**src/rtl/key_scan_encoder_if.sv**
```systemverilog
// Raw switch rows in, debounced key events and buzzer drive out.
interface key_scan_encoder_if;
    logic [4:0] input_row1;
    logic [4:0] input_row2;
    logic [4:0] input_row3;
    logic [4:0] input_row4;
    logic       key_valid;
    logic [4:0] key_code;
    logic       key_held;
    logic       beep;

    modport master (
        output input_row1, input_row2, input_row3, input_row4,
        input  key_valid, key_code, key_held, beep
    );

    modport slave (
        input  input_row1, input_row2, input_row3, input_row4,
        output key_valid, key_code, key_held, beep
    );
endinterface

```
**src/rtl/key_scan_encoder.sv**
```systemverilog
// Synchronizes and debounces the 20 active-low switch lines, encodes the 18 mapped
// keys into single-cycle key events and drives the key-click buzzer.
module key_scan_encoder #(
    parameter int unsigned DEBOUNCE_CYCLES = 8,
    parameter int unsigned CNT_W           = 4,
    parameter int unsigned BEEP_CYCLES     = 16
) (
    input  logic                sys_clk,
    input  logic                rst_n,
    key_scan_encoder_if.slave   bus
);

    localparam int unsigned N_LINES = 20;
    localparam int unsigned N_KEYS  = 18;
    localparam int unsigned CODE_W  = 5;
    localparam int unsigned BEEP_W  = (BEEP_CYCLES > 1) ? $clog2(BEEP_CYCLES) : 1;

    typedef enum logic [1:0] {
        IDLE      = 2'd0,
        DEB_PRESS = 2'd1,
        HELD      = 2'd2,
        DEB_REL   = 2'd3
    } state_e;

    logic [N_LINES-1:0] raw;
    logic [N_LINES-1:0] sync1_q;
    logic [N_LINES-1:0] sync2_q;
    logic [N_LINES-1:0] pressed;
    logic [N_KEYS-1:0]  hot;
    logic               single;
    logic               none;
    logic [CODE_W-1:0]  cur;
    logic               unused_rows;

    state_e             state_q,     state_d;
    logic [CNT_W-1:0]   cnt_q,       cnt_d;
    logic [CODE_W-1:0]  cand_q,      cand_d;
    logic               key_valid_q, key_valid_d;
    logic [CODE_W-1:0]  key_code_q,  key_code_d;
    logic               key_held_q,  key_held_d;
    logic               beep_q,      beep_d;
    logic [BEEP_W-1:0]  beep_cnt_q,  beep_cnt_d;

    assign raw = {bus.input_row4, bus.input_row3, bus.input_row2, bus.input_row1};

    // Two-flop synchronizer; reset value is all-released
    always_ff @(posedge sys_clk or negedge rst_n) begin
        if (!rst_n) begin
            sync1_q <= '1;
            sync2_q <= '1;
        end else begin
            sync1_q <= raw;
            sync2_q <= sync1_q;
        end
    end

    assign pressed = ~sync2_q;

    // Key map, code 17 down to code 0; row4[1] and row4[3] are not keys
    assign hot = {pressed[19], pressed[4],  pressed[3],  pressed[17], pressed[9],  pressed[14],
                  pressed[8],  pressed[13], pressed[2],  pressed[1],  pressed[0],  pressed[7],
                  pressed[6],  pressed[5],  pressed[12], pressed[11], pressed[10], pressed[15]};
    assign unused_rows = pressed[16] ^ pressed[18];

    assign single = $onehot(hot);
    assign none   = (hot == '0);

    always_comb begin
        cur = '0;
        for (int i = 0; i < N_KEYS; i++) begin
            if (hot[i]) cur = CODE_W'(i);
        end
    end

    always_ff @(posedge sys_clk or negedge rst_n) begin
        if (!rst_n) begin
            state_q     <= IDLE;
            cnt_q       <= '0;
            cand_q      <= '0;
            key_valid_q <= 1'b0;
            key_code_q  <= '0;
            key_held_q  <= 1'b0;
            beep_q      <= 1'b0;
            beep_cnt_q  <= '0;
        end else begin
            state_q     <= state_d;
            cnt_q       <= cnt_d;
            cand_q      <= cand_d;
            key_valid_q <= key_valid_d;
            key_code_q  <= key_code_d;
            key_held_q  <= key_held_d;
            beep_q      <= beep_d;
            beep_cnt_q  <= beep_cnt_d;
        end
    end

    always_comb begin
        state_d     = state_q;
        cnt_d       = cnt_q;
        cand_d      = cand_q;
        key_valid_d = 1'b0;
        key_code_d  = key_code_q;
        key_held_d  = key_held_q;
        beep_d      = beep_q;
        beep_cnt_d  = beep_cnt_q;

        case (state_q)
            IDLE: begin
                if (single) begin
                    cand_d  = cur;
                    cnt_d   = '0;
                    state_d = DEB_PRESS;
                end
            end
            DEB_PRESS: begin
                if (single && (cur == cand_q)) begin
                    if (cnt_q == CNT_W'(DEBOUNCE_CYCLES - 1)) begin
                        key_valid_d = 1'b1;
                        key_code_d  = cand_q;
                        key_held_d  = 1'b1;
                        state_d     = HELD;
                    end else begin
                        cnt_d = cnt_q + CNT_W'(1);
                    end
                end else begin
                    state_d = IDLE;
                end
            end
            HELD: begin
                if (none) begin
                    cnt_d   = '0;
                    state_d = DEB_REL;
                end
            end
            DEB_REL: begin
                // A bounce back to any mapped key resumes HELD without a new event
                if (none) begin
                    if (cnt_q == CNT_W'(DEBOUNCE_CYCLES - 1)) begin
                        key_held_d = 1'b0;
                        state_d    = IDLE;
                    end else begin
                        cnt_d = cnt_q + CNT_W'(1);
                    end
                end else begin
                    state_d = HELD;
                end
            end
            default: state_d = IDLE;
        endcase

        // Buzzer: a new event always restarts a full-length click
        if (key_valid_d) begin
            beep_d     = 1'b1;
            beep_cnt_d = BEEP_W'(BEEP_CYCLES - 1);
        end else if (beep_q) begin
            if (beep_cnt_q == '0) begin
                beep_d = 1'b0;
            end else begin
                beep_cnt_d = beep_cnt_q - BEEP_W'(1);
            end
        end
    end

    assign bus.key_valid = key_valid_q;
    assign bus.key_code  = key_code_q;
    assign bus.key_held  = key_held_q;
    assign bus.beep      = beep_q;

endmodule

```
**src/flat_wrapper.sv**
```systemverilog
// flat-port wrapper written by rule: the top's interface ports become plain ports
module key_scan_encoder_flat 
#(
    parameter int unsigned DEBOUNCE_CYCLES = 8,
    parameter int unsigned CNT_W           = 4,
    parameter int unsigned BEEP_CYCLES     = 16
)
  (sys_clk, rst_n, bus_input_row1, bus_input_row2, bus_input_row3, bus_input_row4, bus_key_valid, bus_key_code, bus_key_held, bus_beep);
  key_scan_encoder_if bus_i ();
  input  logic sys_clk;
  input  logic rst_n;
  input wire logic [$bits(bus_i.input_row1)-1:0] bus_input_row1;
  input wire logic [$bits(bus_i.input_row2)-1:0] bus_input_row2;
  input wire logic [$bits(bus_i.input_row3)-1:0] bus_input_row3;
  input wire logic [$bits(bus_i.input_row4)-1:0] bus_input_row4;
  output wire logic [$bits(bus_i.key_valid)-1:0] bus_key_valid;
  output wire logic [$bits(bus_i.key_code)-1:0] bus_key_code;
  output wire logic [$bits(bus_i.key_held)-1:0] bus_key_held;
  output wire logic [$bits(bus_i.beep)-1:0] bus_beep;
  assign bus_i.input_row1 = bus_input_row1;
  assign bus_i.input_row2 = bus_input_row2;
  assign bus_i.input_row3 = bus_input_row3;
  assign bus_i.input_row4 = bus_input_row4;
  assign bus_key_valid = bus_i.key_valid;
  assign bus_key_code = bus_i.key_code;
  assign bus_key_held = bus_i.key_held;
  assign bus_beep = bus_i.beep;
  key_scan_encoder #(.DEBOUNCE_CYCLES(DEBOUNCE_CYCLES), .CNT_W(CNT_W), .BEEP_CYCLES(BEEP_CYCLES)) u_core (.sys_clk(sys_clk), .rst_n(rst_n), .bus(bus_i));
endmodule
```
**config.mk**
```make
export PLATFORM = asap7
export DESIGN_NAME = key_scan_encoder_flat
export DESIGN_NICKNAME = d
export VERILOG_FILES = /design/src/rtl/key_scan_encoder_if.sv /design/src/rtl/key_scan_encoder.sv /design/src/flat_wrapper.sv
export SDC_FILE = /design/constraint.sdc
export NUM_CORES = 1
export LEC_CHECK = 0
export BUFFER_PORTS_ARGS = -buffer_cell BUFx2_ASAP7_75t_R
export CORE_UTILIZATION = 35
export CORNER = WC
export CTS_CLUSTER_SIZE = 25
export DETAILED_ROUTE_END_ITERATION = 8
export PLACE_DENSITY_LB_ADDON = 0.05
export SETUP_SLACK_MARGIN = 20.0
export SYNTH_ARGS = -nofsm -noshare
export SYNTH_HDL_FRONTEND = slang
export SYNTH_SLANG_ARGS = --single-unit
```
**constraint.sdc**
```tcl
# times in ps, capacitances in fF
create_clock -name sys_clk -period 1260 [get_ports sys_clk]
set_clock_uncertainty 20 [all_clocks]
set_input_delay 63 -clock sys_clk [delete_from_list [all_inputs] [get_ports sys_clk]]
set_output_delay 63 -clock sys_clk [all_outputs]
set_load 5 [all_outputs]
```
==> results of run 1 <==
[per-stage QoR]
step	area [um^2]	hold WS, ps
finish	53.0	4.30
global route	53.0	-0.212
CTS	52.4	0.391
detailed placement	47.0	47.6
global placement	47.0	47.3
floorplan	43.2	0.158
[synth_stat cells, drive strengths merged, types with 2 or more instances]
cell type	count	share of area, %
DFFASRHQN	59	55
INV	48	5.2
OA21	14	3.5
OR3	14	3.0
AO21	12	2.6
AOI21	11	3.2
NAND2	10	2.2
AND2	9	2.8
NOR2	9	1.9
OR2	9	1.9
XNOR2	9	3.6
OR4	8	2.1
XOR2	7	2.8
AND4	5	1.3
BUF	5	1.2
AND3	4	0.86
OAI21	4	1.1
OR5	4	1.1
AO22	2	0.65
AO32	2	0.57
OA211	2	0.57
[power by group]
group | internal (W) | total (W) | switching [W]
Clock | 0.0000211 | 0.0000378 | 0.0000167
Sequential | 0.0000349 | 0.0000389 | 0.00000380
Combinational | 0.0000112 | 0.0000200 | 0.00000840
[layout make-up]
| type | instances | area, um^2 |
|---|---|---|
| Fill cell | 589 | 60.2 |
| Clock inverter | 3 | 0.306 |
| Tie cell | 59 | 2.58 |
| Inverter | 48 | 2.10 |
| Sequential cell | 59 | 22.4 |
| Multi-Input combinational cell | 141 | 15.7 |
| Timing Repair Buffer | 82 | 5.99 |
| Clock buffer | 13 | 1.71 |
| Tap cell | 78 | 2.27 |
[registers in the layout (all words and copies together), names as in the netlist]
signal	count
u_core.sync2_q	18
u_core.sync1_q	18
u_core.bus.key_held	1
u_core.bus.key_valid	1
u_core.cand_q	5
u_core.cnt_q	4
u_core.state_q	2
u_core.bus.beep	1
u_core.bus.key_code	5
u_core.beep_cnt_q	4
[per-layer routing]
layer | vias to the layer above | track usage (%)
M7 | - | 0
M2 | 1476 | 10.5
M1 | 1058 | -
M5 | 0 | 2.46
M3 | 64 | 10.6
M6 | 0 | 0
M4 | 27 | 2.11
[how the worst max path moves through the flow]
stage	depth (start not counted)	from	slack [ps]	end
6_report	11	u_core.sync2_q[6]$_DFF_PN1_	411	u_core.bus.key_code[4]$_DFFE_PN0P_
5_1_grt	11	u_core.sync2_q[6]$_DFF_PN1_	386	u_core.bus.key_code[4]$_DFFE_PN0P_
4_1_cts	11	u_core.sync2_q[6]$_DFF_PN1_	408	u_core.bus.key_code[4]$_DFFE_PN0P_
3_5_place_dp	11	u_core.sync2_q[6]$_DFF_PN1_	411	u_core.bus.key_code[4]$_DFFE_PN0P_
3_3_place_gp	11	u_core.sync2_q[6]$_DFF_PN1_	415	u_core.bus.key_code[4]$_DFFE_PN0P_
2_1_floorplan	11	u_core.sync2_q[6]$_DFF_PN1_	496	u_core.cnt_q[2]$_DFFE_PN0P_
[worst min-delay path, stage by stage]
cell	delay, ps
BUFx2_ASAP7_75t_R	23
BUFx2_ASAP7_75t_R	26
BUFx2_ASAP7_75t_R	26
[cell families after synthesis]
logic type                 Yosys count  synth area share, %
buffers and inverters               53                 6.38
adders and majority gates            1                0.502
xor gates and xnor gates            16                 6.38
AOI/OAI and AO/OA                   51                 14.0
DFF                                 59                 55.0
other                                1                0.108
and+or+nand+nor                     73                 17.6
[timing repair]
action,CTS,global route
hold buffers,46,8
setup endpoints to repair,0,0
hold endpoints to repair,34,8
==> metrics.log, run 1 <==
INFO  metric dr.first_iter.drc_count = 34
INFO  metric dominantRegCellSynth = DFFASRHQNx1_ASAP7_75t_R
INFO  metric ys_seq_elements = 59
INFO  metric worst_setup_hold_path_clk_slew = 31 ps
INFO  metric dp_worst_setup_slack = 411 ps
INFO  metric grt_max_degree = 38
INFO  metric detail-route-antenna-nets = 0
INFO  metric critical_register_to_register_path_startpoint = u_core.sync2_q[6]$_DFF_PN1_
INFO  metric gp_congestion = 0.503
INFO  metric number_of_pins_exceeding_their_max_slew_limit_in_the_final_report = 0
INFO  metric synthCells = 254
INFO  metric design.final.nets = 423
INFO  metric clock_insertion_delay_at_the_later_pin_of_the_skew_report = 89 ps
INFO  metric setup_viol = 0
INFO  metric cp_slowest_cell = OR5x1_ASAP7_75t_R
INFO  metric initial_core_util = 35.9%
INFO  metric timing.critical_path.mode_cell = OR3x1_ASAP7_75t_R
INFO  metric layout_setup_ws = 411 ps
INFO  metric criticalPathCategory = flip-flop to flip-flop
INFO  metric critical_path.n_buffers_inverters = 1
INFO  metric grt_pass1_wl = 1.09 mm
INFO  metric most-common-layout-cells = BUFx2_ASAP7_75t_R, DFFASRHQNx1_ASAP7_75t_R, TIEHIx1_ASAP7_75t_R
INFO  metric number_of_endpoints_with_negative_hold_slack_in_the_final_report = 0
INFO  metric critical_path.startpoint_type = flip-flop
INFO  metric worst_pin_slew = 203 ps
INFO  metric clock_h_tree_levels = 3
INFO  metric clock_tree_root_driver_cell = BUFx4_ASAP7_75t_R
INFO  metric crit_required = 1297 ps
INFO  metric dpl.hpwl = 460 um
INFO  metric routed_wl = 639 um
INFO  metric critPathTopFamily = simple AND/OR/NAND/NOR gates
INFO  metric wirelength_m2 = 251 um
INFO  metric synth-seq-area-share = 55.0%
INFO  metric core_area = 113 um^2
INFO  metric post_synth_instance_area = 40.7 um^2
INFO  metric cts_num_sinks = 59
INFO  metric cts_tree = done
INFO  metric antenna_diode_count = 0
INFO  metric worst_ep_arrival_time = 886 ps
INFO  metric globalRouteOverflowTotal = 0
INFO  metric io_buffers = 27
INFO  metric endpoint_kind = flip-flop
INFO  metric max_freq = 1180 MHz
INFO  metric timing.hold.worst.class = input port to flip-flop
INFO  metric reg2reg_setup_slack = 411 ps
INFO  metric synth.distinct_cells = 35
INFO  metric detail_route.drc_violations = 0
INFO  metric synthToLayoutAreaGrowth = 30.3%
INFO  metric std_cell_rows = 39
INFO  metric share_of_post_route_cells_with_drive_strength_above_1 = 37.8%
INFO  metric commonest_non_fill_non_tap_cell_in_the_layout = BUFx2_ASAP7_75t_R
INFO  metric r2r_end = u_core.bus.key_code[4]$_DFFE_PN0P_
INFO  metric pin_count = 30
INFO  metric report.power.total = 0.0000966 W
INFO  metric detail_route.first_pass.iterations = 2
INFO  metric worst_path_largest_cell_delay = 131 ps
INFO  metric dieHeight = 12.8 um
INFO  metric fin_crit = 849 ps
INFO  metric placed_cells_incl_taps = 413
INFO  metric slew-limit-headroom = 36.7%
INFO  metric numCtsBuffers = 9
INFO  metric fp.dieArea = 163 um^2
INFO  metric synthArstFlopShare = 100%
INFO  metric sum_of_negative_setup_slack = 0 ps
INFO  metric topRoutingLayerUsed = M5
INFO  metric max-cap-violations = 0
INFO  metric status = complete, no violations
INFO  metric post_drt_via_cell_ratio = 5.43
INFO  metric sink_of_the_worst_hold_path = u_core.sync1_q[17]$_DFF_PN1_
INFO  metric cts_setup_buffers = 0
INFO  metric vias = 2625
INFO  metric layout_worst_path_cycle_share = 67.4%
INFO  metric leakage = 509 nW
INFO  metric cells_traversed_along_the_worst_timing_path = XOR2x2 -> FAx1 -> INVx1 -> AO32x1 -> OR3x1 -> OR5x1 -> OR3x1 -> OR3x1 -> OR5x1 -> AND2x4 -> AOI21x1
INFO  metric resize_count_post_cts = 0
INFO  metric grt_pass1_vias = 2492
INFO  metric postLayoutCoreUtil = 46.8%
INFO  metric ir_drop = 0.764 mV
INFO  metric wl_per_cell = 1.32 um
INFO  metric power_density = 1820 mW/mm^2
INFO  metric grt_use_total = 5.23%
INFO  metric m3WireLength = 333 um
INFO  metric clk_path_buf_depth = 2
INFO  metric yosys_warnings = 1
INFO  metric rsz0062_at_grt = false
INFO  metric final-instance-count-excl-fill = 483
INFO  metric timing.hold.worst.start = bus_input_row4[2]
INFO  metric chipWidth = 12.8 um
INFO  metric hold_depth = 3
INFO  metric critPathMaxFanout = 9
INFO  metric m4_wirelength = 32 um
INFO  metric ff2ff_path_depth = 11
INFO  metric post_synth.cell_area_avg = 0.160 um^2
(Power assumes the default switching activity.)
==> run 2, diff against run 1 <==
==> constraint.sdc (replaced) <==
# times in ps, capacitances in fF
create_clock -name sys_clk -period 842 [get_ports sys_clk]
set_clock_uncertainty 20 [all_clocks]
set_input_delay 42.1 -clock sys_clk [delete_from_list [all_inputs] [get_ports sys_clk]]
set_output_delay 42.1 -clock sys_clk [all_outputs]
set_load 5 [all_outputs]
==> run 2 against run 1 <==
  * Die area is the same
  * Worst hold slack gained 3.2 ps
  * Utilization grew 0.32 points
  * Cell area grew 0.69%
  * Routed wire length grew 1.6%
  * Combinational power grew 55%
  * Via count grew 0.53%
  * Non-clock buffer count grew 9
  * Count of clock-buffer cells in the layout shrank 2
  * Clock power grew 29%
==> metrics.log, run 2 (synthesis gave the netlist of run 1 again) <==
INFO  metric dpl.hpwl = 454 um (-1.4%)
INFO  metric chipWidth = 12.8 um (unchanged)
INFO  metric most-common-layout-cells = BUFx2_ASAP7_75t_R, DFFASRHQNx1_ASAP7_75t_R, TIEHIx1_ASAP7_75t_R
INFO  metric layout_worst_path_cycle_share = 94.3% (+27 points)
INFO  metric multi_input_gate_area_in_the_final_layout = 15.7 um^2 (about the same)
INFO  metric timing.hold.worst.class = input port to flip-flop
INFO  metric timing.critical_path.mode_cell = OR3x1_ASAP7_75t_R
INFO  metric clock_power_share = 35.3% (-3.8 points)
INFO  metric worst_setup_hold_path_clk_slew = 32 ps (about the same)
INFO  metric synthToLayoutAreaGrowth = 31.2%
INFO  metric wl_per_cell = 1.32 um (-0.29%)
INFO  metric detail_route.drc_violations = 0 (unchanged)
INFO  metric net-switching-power = 0.0000434 W (+50%)
INFO  metric leakage = 511 nW (+0.37%)
INFO  metric finish.instance_area = 53.4 um^2 (+0.69%)
INFO  metric initial_core_util = 35.9% (unchanged)
INFO  metric cp_slowest_cell = OR5x2_ASAP7_75t_R
INFO  metric ir_drop = 0.831 mV (+8.8%)
INFO  metric number_of_endpoints_with_negative_hold_slack_in_the_final_report = 0 (unchanged)
INFO  metric detail-route-antenna-nets = 0 (unchanged)
INFO  metric max-cap-violations = 0 (unchanged)
INFO  metric pwr-share-comb = 22.5% (+1.8 points)
INFO  metric critPathMaxFanout = 8 (-1)
INFO  metric vias = 2639 (+0.53%)
INFO  metric dieHeight = 12.8 um (unchanged)
INFO  metric clock_h_tree_levels = 3 (unchanged)
INFO  metric antenna_diode_count = 0 (unchanged)
INFO  metric largestRegisters = u_core.sync1_q: 18 flops, u_core.sync2_q: 18 flops
INFO  metric clk_path_buf_depth = 2 (unchanged)
INFO  metric gp_congestion = 0.531 (+5.6%)
INFO  metric post_drt_via_cell_ratio = 5.36 (-1.3%)
INFO  metric cts_tree = done
INFO  metric cells_traversed_along_the_worst_timing_path = XOR2x2 -> FAx1 -> INVx1 -> AO32x1 -> OR3x1 -> OR5x1 -> OR3x1 -> OR3x1 -> OR5x2 -> BUFx2 -> NAND2x1
INFO  metric clock_tree_root_driver_cell = BUFx4_ASAP7_75t_R
INFO  metric fin_crit = 794 ps (-55.1 ps)
INFO  metric clock_insertion_delay_at_the_later_pin_of_the_skew_report = 89 ps (about the same)
INFO  metric worst_path_largest_cell_delay = 118 ps (-13 ps)
INFO  metric number_of_pins_exceeding_their_max_slew_limit_in_the_final_report = 0 (unchanged)
INFO  metric status = complete, no violations
INFO  metric design.final.nets = 432 (+2.1%)
INFO  metric io_buffers = 27 (unchanged)
INFO  metric placedInstanceArea = 47.4 um^2 (+0.77%)
INFO  metric worst_pin_slew = 189 ps (-13.6 ps)
INFO  metric numCtsBuffers = 9 (unchanged)
INFO  metric share_of_post_route_cells_with_drive_strength_above_1 = 39.4% (+1.6 points)
INFO  metric slew-limit-headroom = 40.9% (+4.2 points)
INFO  metric crit_required = 884 ps (-414 ps)
INFO  metric pin_count = 30 (unchanged)
INFO  metric ff_latch_area = 22.4 um^2 (unchanged)
INFO  metric core_area = 113 um^2 (unchanged)
INFO  metric critical_path.startpoint_type = flip-flop
INFO  metric fp.dieArea = 163 um^2 (unchanged)
INFO  metric worst_ep_arrival_time = 835 ps (-51 ps)
INFO  metric dr.first_iter.drc_count = 47 (+38%)
INFO  metric power_density = 2580 mW/mm^2 (+41%)
INFO  metric criticalPathCategory = flip-flop to flip-flop
INFO  metric grt_max_degree = 32 (-16%)
INFO  metric grt_pass1_wl = 1.16 mm (+5.8%)
INFO  metric switching_share = 31.5% (+1.6 points)
INFO  metric cts_num_sinks = 59 (unchanged)
INFO  metric grt_pass1_vias = 2632 (+5.6%)
INFO  metric max_freq = 1260 MHz (+6.9%)
INFO  metric seq_power_share = 42.1% (+1.9 points)
INFO  metric detail_route.first_pass.iterations = 4 (+2)
INFO  metric endpoint_kind = flip-flop
INFO  metric setup_viol = 0 (unchanged)
INFO  metric internal_dissipation = 0.0000936 W (+39%)
INFO  metric globalRouteOverflowTotal = 0 (unchanged)
INFO  metric std_cell_rows = 39 (unchanged)
INFO  metric layout.filler_cells = 619 (+5.1%)
INFO  metric routed_wl = 649 um (+1.6%)
INFO  metric grt_use_total = 5.47% (+0.25 points)
INFO  metric sum_of_negative_setup_slack = 0 ps (unchanged)
INFO  metric rsz0062_at_grt = false
INFO  metric commonest_non_fill_non_tap_cell_in_the_layout = BUFx2_ASAP7_75t_R
run 2: cell type report:
| class | instances | share of cell area, % |
|---|---|---|
| flip-flops and latches | 59 | 41.9 |
| multi-input cells | 141 | 29.4 |
| repair buffers | 91 | 12.5 |
| tie cells | 59 | 4.84 |
| well taps | 78 | 4.26 |
| inverters | 48 | 3.93 |
| clock buffers | 11 | 2.38 |
| clock inverters | 5 | 0.820 |
run 2: path summary, 6_finish.rpt:
path / slack [ps] / start / cells after the start / end
setup reg to reg: 48 / u_core.sync2_q[11]$_DFF_PN1_ / 11 / u_core.bus.beep$_DFF_PN0_
setup / recovery: 48 / u_core.sync2_q[11]$_DFF_PN1_ / 11 / u_core.bus.beep$_DFF_PN0_
hold reg to reg: 43 / u_core.sync1_q[9]$_DFF_PN1_ / 1 / u_core.sync2_q[9]$_DFF_PN1_
hold / removal: 8 / bus_input_row3[1] / 4 / u_core.sync1_q[11]$_DFF_PN1_
min in group asynchronous: 19 / rst_n / 3 / u_core.sync2_q[11]$_DFF_PN1_
max in group asynchronous: 583 / rst_n / 4 / u_core.sync2_q[2]$_DFF_PN1_
run 2: worst max-delay path, delay by kind of cell (launching register included):
| family | cells | cell delay (ps) |
|---|---|---|
| and+or+nand+nor | 6 | 354 |
| DFF | 1 | 115 |
| buffers and inverters | 2 | 80 |
| adders and majority gates | 1 | 78 |
| xor gates and xnor gates | 1 | 67 |
| AOI/OAI and AO/OA | 1 | 50 |
run 2: repair_timing:
action / in CTS / in global routing
endpoints found under the setup margin: 0 / 7
gates resized for setup: 0 / 1
setup buffers: 0 / 1
hold buffers: 57 / 0
endpoints found under the hold margin: 54 / 0
run 2: power by group through the flow:
stage	registers [W]	clock network (W)	logic [W]
floorplan	0.0000583	0	0.0000225
global placement	0.0000592	0	0.0000270
detailed placement	0.0000592	0	0.0000271
CTS	0.0000580	0.0000501	0.0000306
global route	0.0000585	0.0000523	0.0000328
finish	0.0000579	0.0000486	0.0000310
run 2: layer usage:
layer / share of wire, % / GRT usage, % / vias up / wire [um]
M7: 0 / 0 / - / 0
M6: 0 / 0 / 0 / 0
M5: 2.9 / 1.98 / 0 / 19
M4: 5.5 / 2.38 / 22 / 36
M3: 52 / 11.4 / 72 / 338
M2: 39 / 11.1 / 1468 / 255
M1: - / - / 1077 / -
run 2: per-stage QoR:
| step | cells | setup WS (ps) | utilization, % | hold WS, ps | power (W) |
|---|---|---|---|---|---|
| final | 492 | 48.1 | 47.2 | 7.53 | 0.000137 |
| after global placement | 418 | 41.0 | 41.9 | 28.8 | 0.0000861 |
| after CTS | 491 | 27.0 | 47.1 | 3.58 | 0.000139 |
| after global routing | 492 | 22.5 | 47.2 | 0.493 | 0.000144 |
| after floorplan | 312 | 78.3 | - | -20.7 | 0.0000809 |
| after detailed placement | 418 | 30.7 | 41.9 | 29.0 | 0.0000863 |
==> run 3, diff against run 2 <==
--- a/config.mk
+++ b/config.mk
@@ -5,6 +5,7 @@
 export SDC_FILE = /design/constraint.sdc
 export NUM_CORES = 1
 export LEC_CHECK = 0
+export ABC_AREA = 1
 export BUFFER_PORTS_ARGS = -buffer_cell BUFx2_ASAP7_75t_R
 export CORE_UTILIZATION = 35
 export CORNER = WC
==> run 3 against run 2 <==
  * Die area is 9.8% higher
  * Sequential share of layout area is 4.9 points lower
  * Synthesized area increased by 12%
  * Routed wire length is 17% higher
  * Worst hold slack worse by 1.7 ps
  * Count of clock-buffer cells in the layout stayed put
  * Critical path type unchanged
  * Critical endpoint is now u_core.bus.key_code[4]$_DFFE_PN0P_
  * Largest cell class unchanged
==> metrics.log, run 3 <==
INFO  metric status = complete, no violations
INFO  metric antenna_diode_count = 0 (unchanged)
INFO  metric most-common-layout-cells = BUFx2_ASAP7_75t_R, INVx1_ASAP7_75t_R, DFFASRHQNx1_ASAP7_75t_R, TIEHIx1_ASAP7_75t_R, NOR2x1_ASAP7_75t_R
INFO  metric layout_worst_path_cycle_share = 92.6% (-1.7 points)
INFO  metric crit_required = 882 ps (about the same)
INFO  metric synthArstFlopShare = 100% (unchanged)
INFO  metric detail_route.drc_violations = 0 (unchanged)
INFO  metric setup_viol = 0 (unchanged)
INFO  metric clock_insertion_delay_at_the_later_pin_of_the_skew_report = 93 ps (+4 ps)
INFO  metric placedInstanceArea = 52.1 um^2 (+9.8%)
INFO  metric ys_seq_elements = 59 (unchanged)
INFO  metric post_synth.cell_area_avg = 0.142 um^2 (-11%)
INFO  metric wl_per_cell = 1.30 um (-1.8%)
INFO  metric io_buffers = 27 (unchanged)
INFO  metric dpl.hpwl = 528 um (+16%)
INFO  metric largestRegisters = u_core.sync1_q: 18 flops, u_core.sync2_q: 18 flops
INFO  metric grt_use_total = 5.88% (+0.40 points)
INFO  metric ir_drop = 0.607 mV (-27%)
INFO  metric post-synth-top-count-cell = INVx1_ASAP7_75t_R
INFO  metric synth_commonest_cells = INVx1_ASAP7_75t_R, DFFASRHQNx1_ASAP7_75t_R, NOR2x1_ASAP7_75t_R
INFO  metric fp.dieArea = 179 um^2 (+9.8%)
INFO  metric grt_pass1_vias = 2984 (+13%)
INFO  metric grt_pass1_wl = 1.34 mm (+16%)
INFO  metric dr.first_iter.drc_count = 26 (-45%)
INFO  metric worst_ep_arrival_time = 820 ps (-16 ps)
INFO  metric detail_route.first_pass.iterations = 4 (unchanged)
INFO  metric timing.hold.worst.class = input port to flip-flop
INFO  metric commonest_non_fill_non_tap_cell_in_the_layout = BUFx2_ASAP7_75t_R
INFO  metric synthToLayoutAreaGrowth = 32.9%
INFO  metric vias = 3013 (+14%)
INFO  metric yosysTopAreaCellShare = 49.2% (-5.7 points)
INFO  metric clock_tree_root_driver_cell = BUFx4_ASAP7_75t_R
INFO  metric clk_path_buf_depth = 2 (unchanged)
INFO  metric critical_path.startpoint_type = flip-flop
INFO  metric layout.filler_cells = 661 (+6.8%)
INFO  metric worst_setup_hold_path_clk_slew = 37 ps (+5 ps)
INFO  metric top_cell_type_by_total_area_after_synthesis = DFFASRHQNx1_ASAP7_75t_R
INFO  metric initial_core_util = 36.2% (+0.23 points)
INFO  metric synth.top_cells.by_area = DFFASRHQNx1_ASAP7_75t_R, INVx1_ASAP7_75t_R, NOR2x1_ASAP7_75t_R
INFO  metric synth.distinct_cells = 28 (-20%)
INFO  metric slew-limit-headroom = 36.0% (-4.9 points)
INFO  metric power_density = 2360 mW/mm^2 (-8.4%)
INFO  metric detail-route-antenna-nets = 0 (unchanged)
INFO  metric design.final.nets = 522 (+21%)
INFO  metric endpoint_kind = flip-flop
INFO  metric share_of_post_route_cells_with_drive_strength_above_1 = 33.3% (-6.0 points)
INFO  metric leakage = 586 nW (+15%)
INFO  metric max-cap-violations = 0 (unchanged)
INFO  metric grt_max_degree = 33 (+3.1%)
INFO  metric max_freq = 1280 MHz (+1.8%)
INFO  metric sum_of_negative_setup_slack = 0 ps (unchanged)
INFO  metric finish.instance_area = 60.4 um^2 (+13%)
INFO  metric synthCells = 320 (+26%)
INFO  metric fin_crit = 780 ps (-14.3 ps)
INFO  metric worst_pin_slew = 205 ps (+15.7 ps)
INFO  metric reg2reg_setup_slack = 62 ps (+14 ps)
INFO  metric number_of_endpoints_with_negative_hold_slack_in_the_final_report = 0 (unchanged)
INFO  metric chipWidth = 13.4 um (+4.8%)
INFO  metric dieHeight = 13.4 um (+4.8%)
INFO  metric critPathMaxFanout = 8 (unchanged)
INFO  metric post_drt_via_cell_ratio = 5.14 (-4.1%)
INFO  metric post_synth_instance_area = 45.4 um^2 (+12%)
INFO  metric numCtsBuffers = 9 (unchanged)
INFO  metric core_area = 126 um^2 (+11%)
INFO  metric gp_congestion = 0.543 (+2.4%)
INFO  metric number_of_pins_exceeding_their_max_slew_limit_in_the_final_report = 0 (unchanged)
INFO  metric yosys_warnings = 1 (unchanged)
INFO  metric synth-seq-area-share = 49.2% (-5.7 points)
INFO  metric dominantRegCellSynth = DFFASRHQNx1_ASAP7_75t_R
INFO  metric pin_count = 30 (unchanged)
INFO  metric routed_wl = 759 um (+17%)
INFO  metric cts_tree = done
INFO  metric clock_h_tree_levels = 3 (unchanged)
INFO  metric std_cell_rows = 41 (+5.1%)
INFO  metric criticalPathCategory = flip-flop to flip-flop
INFO  metric rsz0062_at_grt = false
INFO  metric globalRouteOverflowTotal = 0 (unchanged)
INFO  metric cts_num_sinks = 59 (unchanged)
==> run 3: changes by cell type after synthesis, sizes merged, moves of 5 or more <==
cell	before	now
AND2	9	16
AND3	4	9
AO21	12	22
INV	48	77
NAND2	10	35
NOR2	9	34
OA21	14	2
OAI21	4	22
OR2	9	0
OR3	14	4
OR4	8	0
XNOR2	9	2
==> run 3: per-layer routing <==
layer	wire length (um)	vias up	global-route usage, %
M1	-	1263	-
M2	329	1634	13.0
M3	361	93	11.2
M4	44	23	2.59
M5	24	0	2.28
M6	0	0	0
M7	0	-	0
==> run 3: power breakdown <==
group          internal, W  switching (W)
Clock            0.0000251      0.0000276
Sequential       0.0000498     0.00000370
Combinational    0.0000155      0.0000200
Total            0.0000905      0.0000513
==> run 3: final timing paths <==
check,startpoint,endpoint,cells past startpoint
worst max-delay path,u_core.sync2_q[5]$_DFF_PN1_,u_core.bus.key_code[4]$_DFFE_PN0P_,19
worst min-delay path,bus_input_row1[0],u_core.sync1_q[0]$_DFF_PN1_,4
worst max register to register,u_core.sync2_q[5]$_DFF_PN1_,u_core.bus.key_code[4]$_DFFE_PN0P_,19
worst min register to register,u_core.sync1_q[5]$_DFF_PN1_,u_core.sync2_q[5]$_DFF_PN1_,1
max in group asynchronous,rst_n,u_core.sync1_q[7]$_DFF_PN1_,4
min in group asynchronous,rst_n,u_core.sync2_q[5]$_DFF_PN1_,3
==> run 3: worst max-delay path, stage by stage (launching register included) <==
cell and delay, ps:
DFFASRHQNx1_ASAP7_75t_R 122, NAND2x1_ASAP7_75t_R 37, INVx1_ASAP7_75t_R 25, NOR2x1_ASAP7_75t_R 25, FAx1_ASAP7_75t_R 89, INVx1_ASAP7_75t_R 24, AND3x1_ASAP7_75t_R 52, NOR2x1_ASAP7_75t_R 31
INVx1_ASAP7_75t_R 26, NAND2x2_ASAP7_75t_R 19, NAND2x1_ASAP7_75t_R 20, NOR2x1_ASAP7_75t_R 30, NOR3x2_ASAP7_75t_R 35, NAND2x2_ASAP7_75t_R 18, AOI21x1_ASAP7_75t_R 34, NAND2x2_ASAP7_75t_R 29
NOR2x2_ASAP7_75t_R 36, BUFx2_ASAP7_75t_R 39, NAND2x1_ASAP7_75t_R 15, OAI21x1_ASAP7_75t_R 13
==> run 3: kinds of logic (layout without fill, tap and decap cells) <==
logic type / count (synthesis) / after routing / synth area share (%)
simple gates: 107 / 107 / 23.4
buf+inv: 79 / 205 / 8.25
compound gates: 61 / 61 / 14.3
flops: 59 / 59 / 49.2
xor+xnor: 12 / 12 / 4.30
fa+ha+maj: 1 / 1 / 0.449
other cells: 1 / 59 / 0.0963
==> run 3: area by class of cell <==
class	instances	area [um^2]	area share [%]
Sequential cell	59	22.4	37.0
Multi-Input combinational cell	181	19.3	32.0
Timing Repair Buffer	112	8.28	13.7
Inverter	77	3.41	5.65
Tie cell	59	2.58	4.27
Tap cell	82	2.39	3.96
Clock buffer	11	1.30	2.15
Clock inverter	5	0.729	1.21
==> run 3: through the flow <==
step / util (%) / std cells / worst slack (ps) / hold slack [ps] / power [W]
after floorplan: - / 378 / 117 / -20.7 / 0.0000811
after global placement: 41.5 / 486 / 44.4 / 28.8 / 0.0000862
after detailed placement: 41.5 / 486 / 39.2 / 29.0 / 0.0000862
after CTS: 47.3 / 575 / 29.5 / 1.25 / 0.000144
after global routing: 48.1 / 586 / 18.0 / 0.211 / 0.000149
final: 48.1 / 586 / 62.5 / 5.87 / 0.000142
==> run 3: what timing repair did <==
action / 4_1_cts / 5_1_grt
gates resized for setup: 0 / 1
hold buffers: 73 / 1
endpoints found under the setup margin: 0 / 9
endpoints found under the hold margin: 57 / 1
setup buffers: 0 / 10
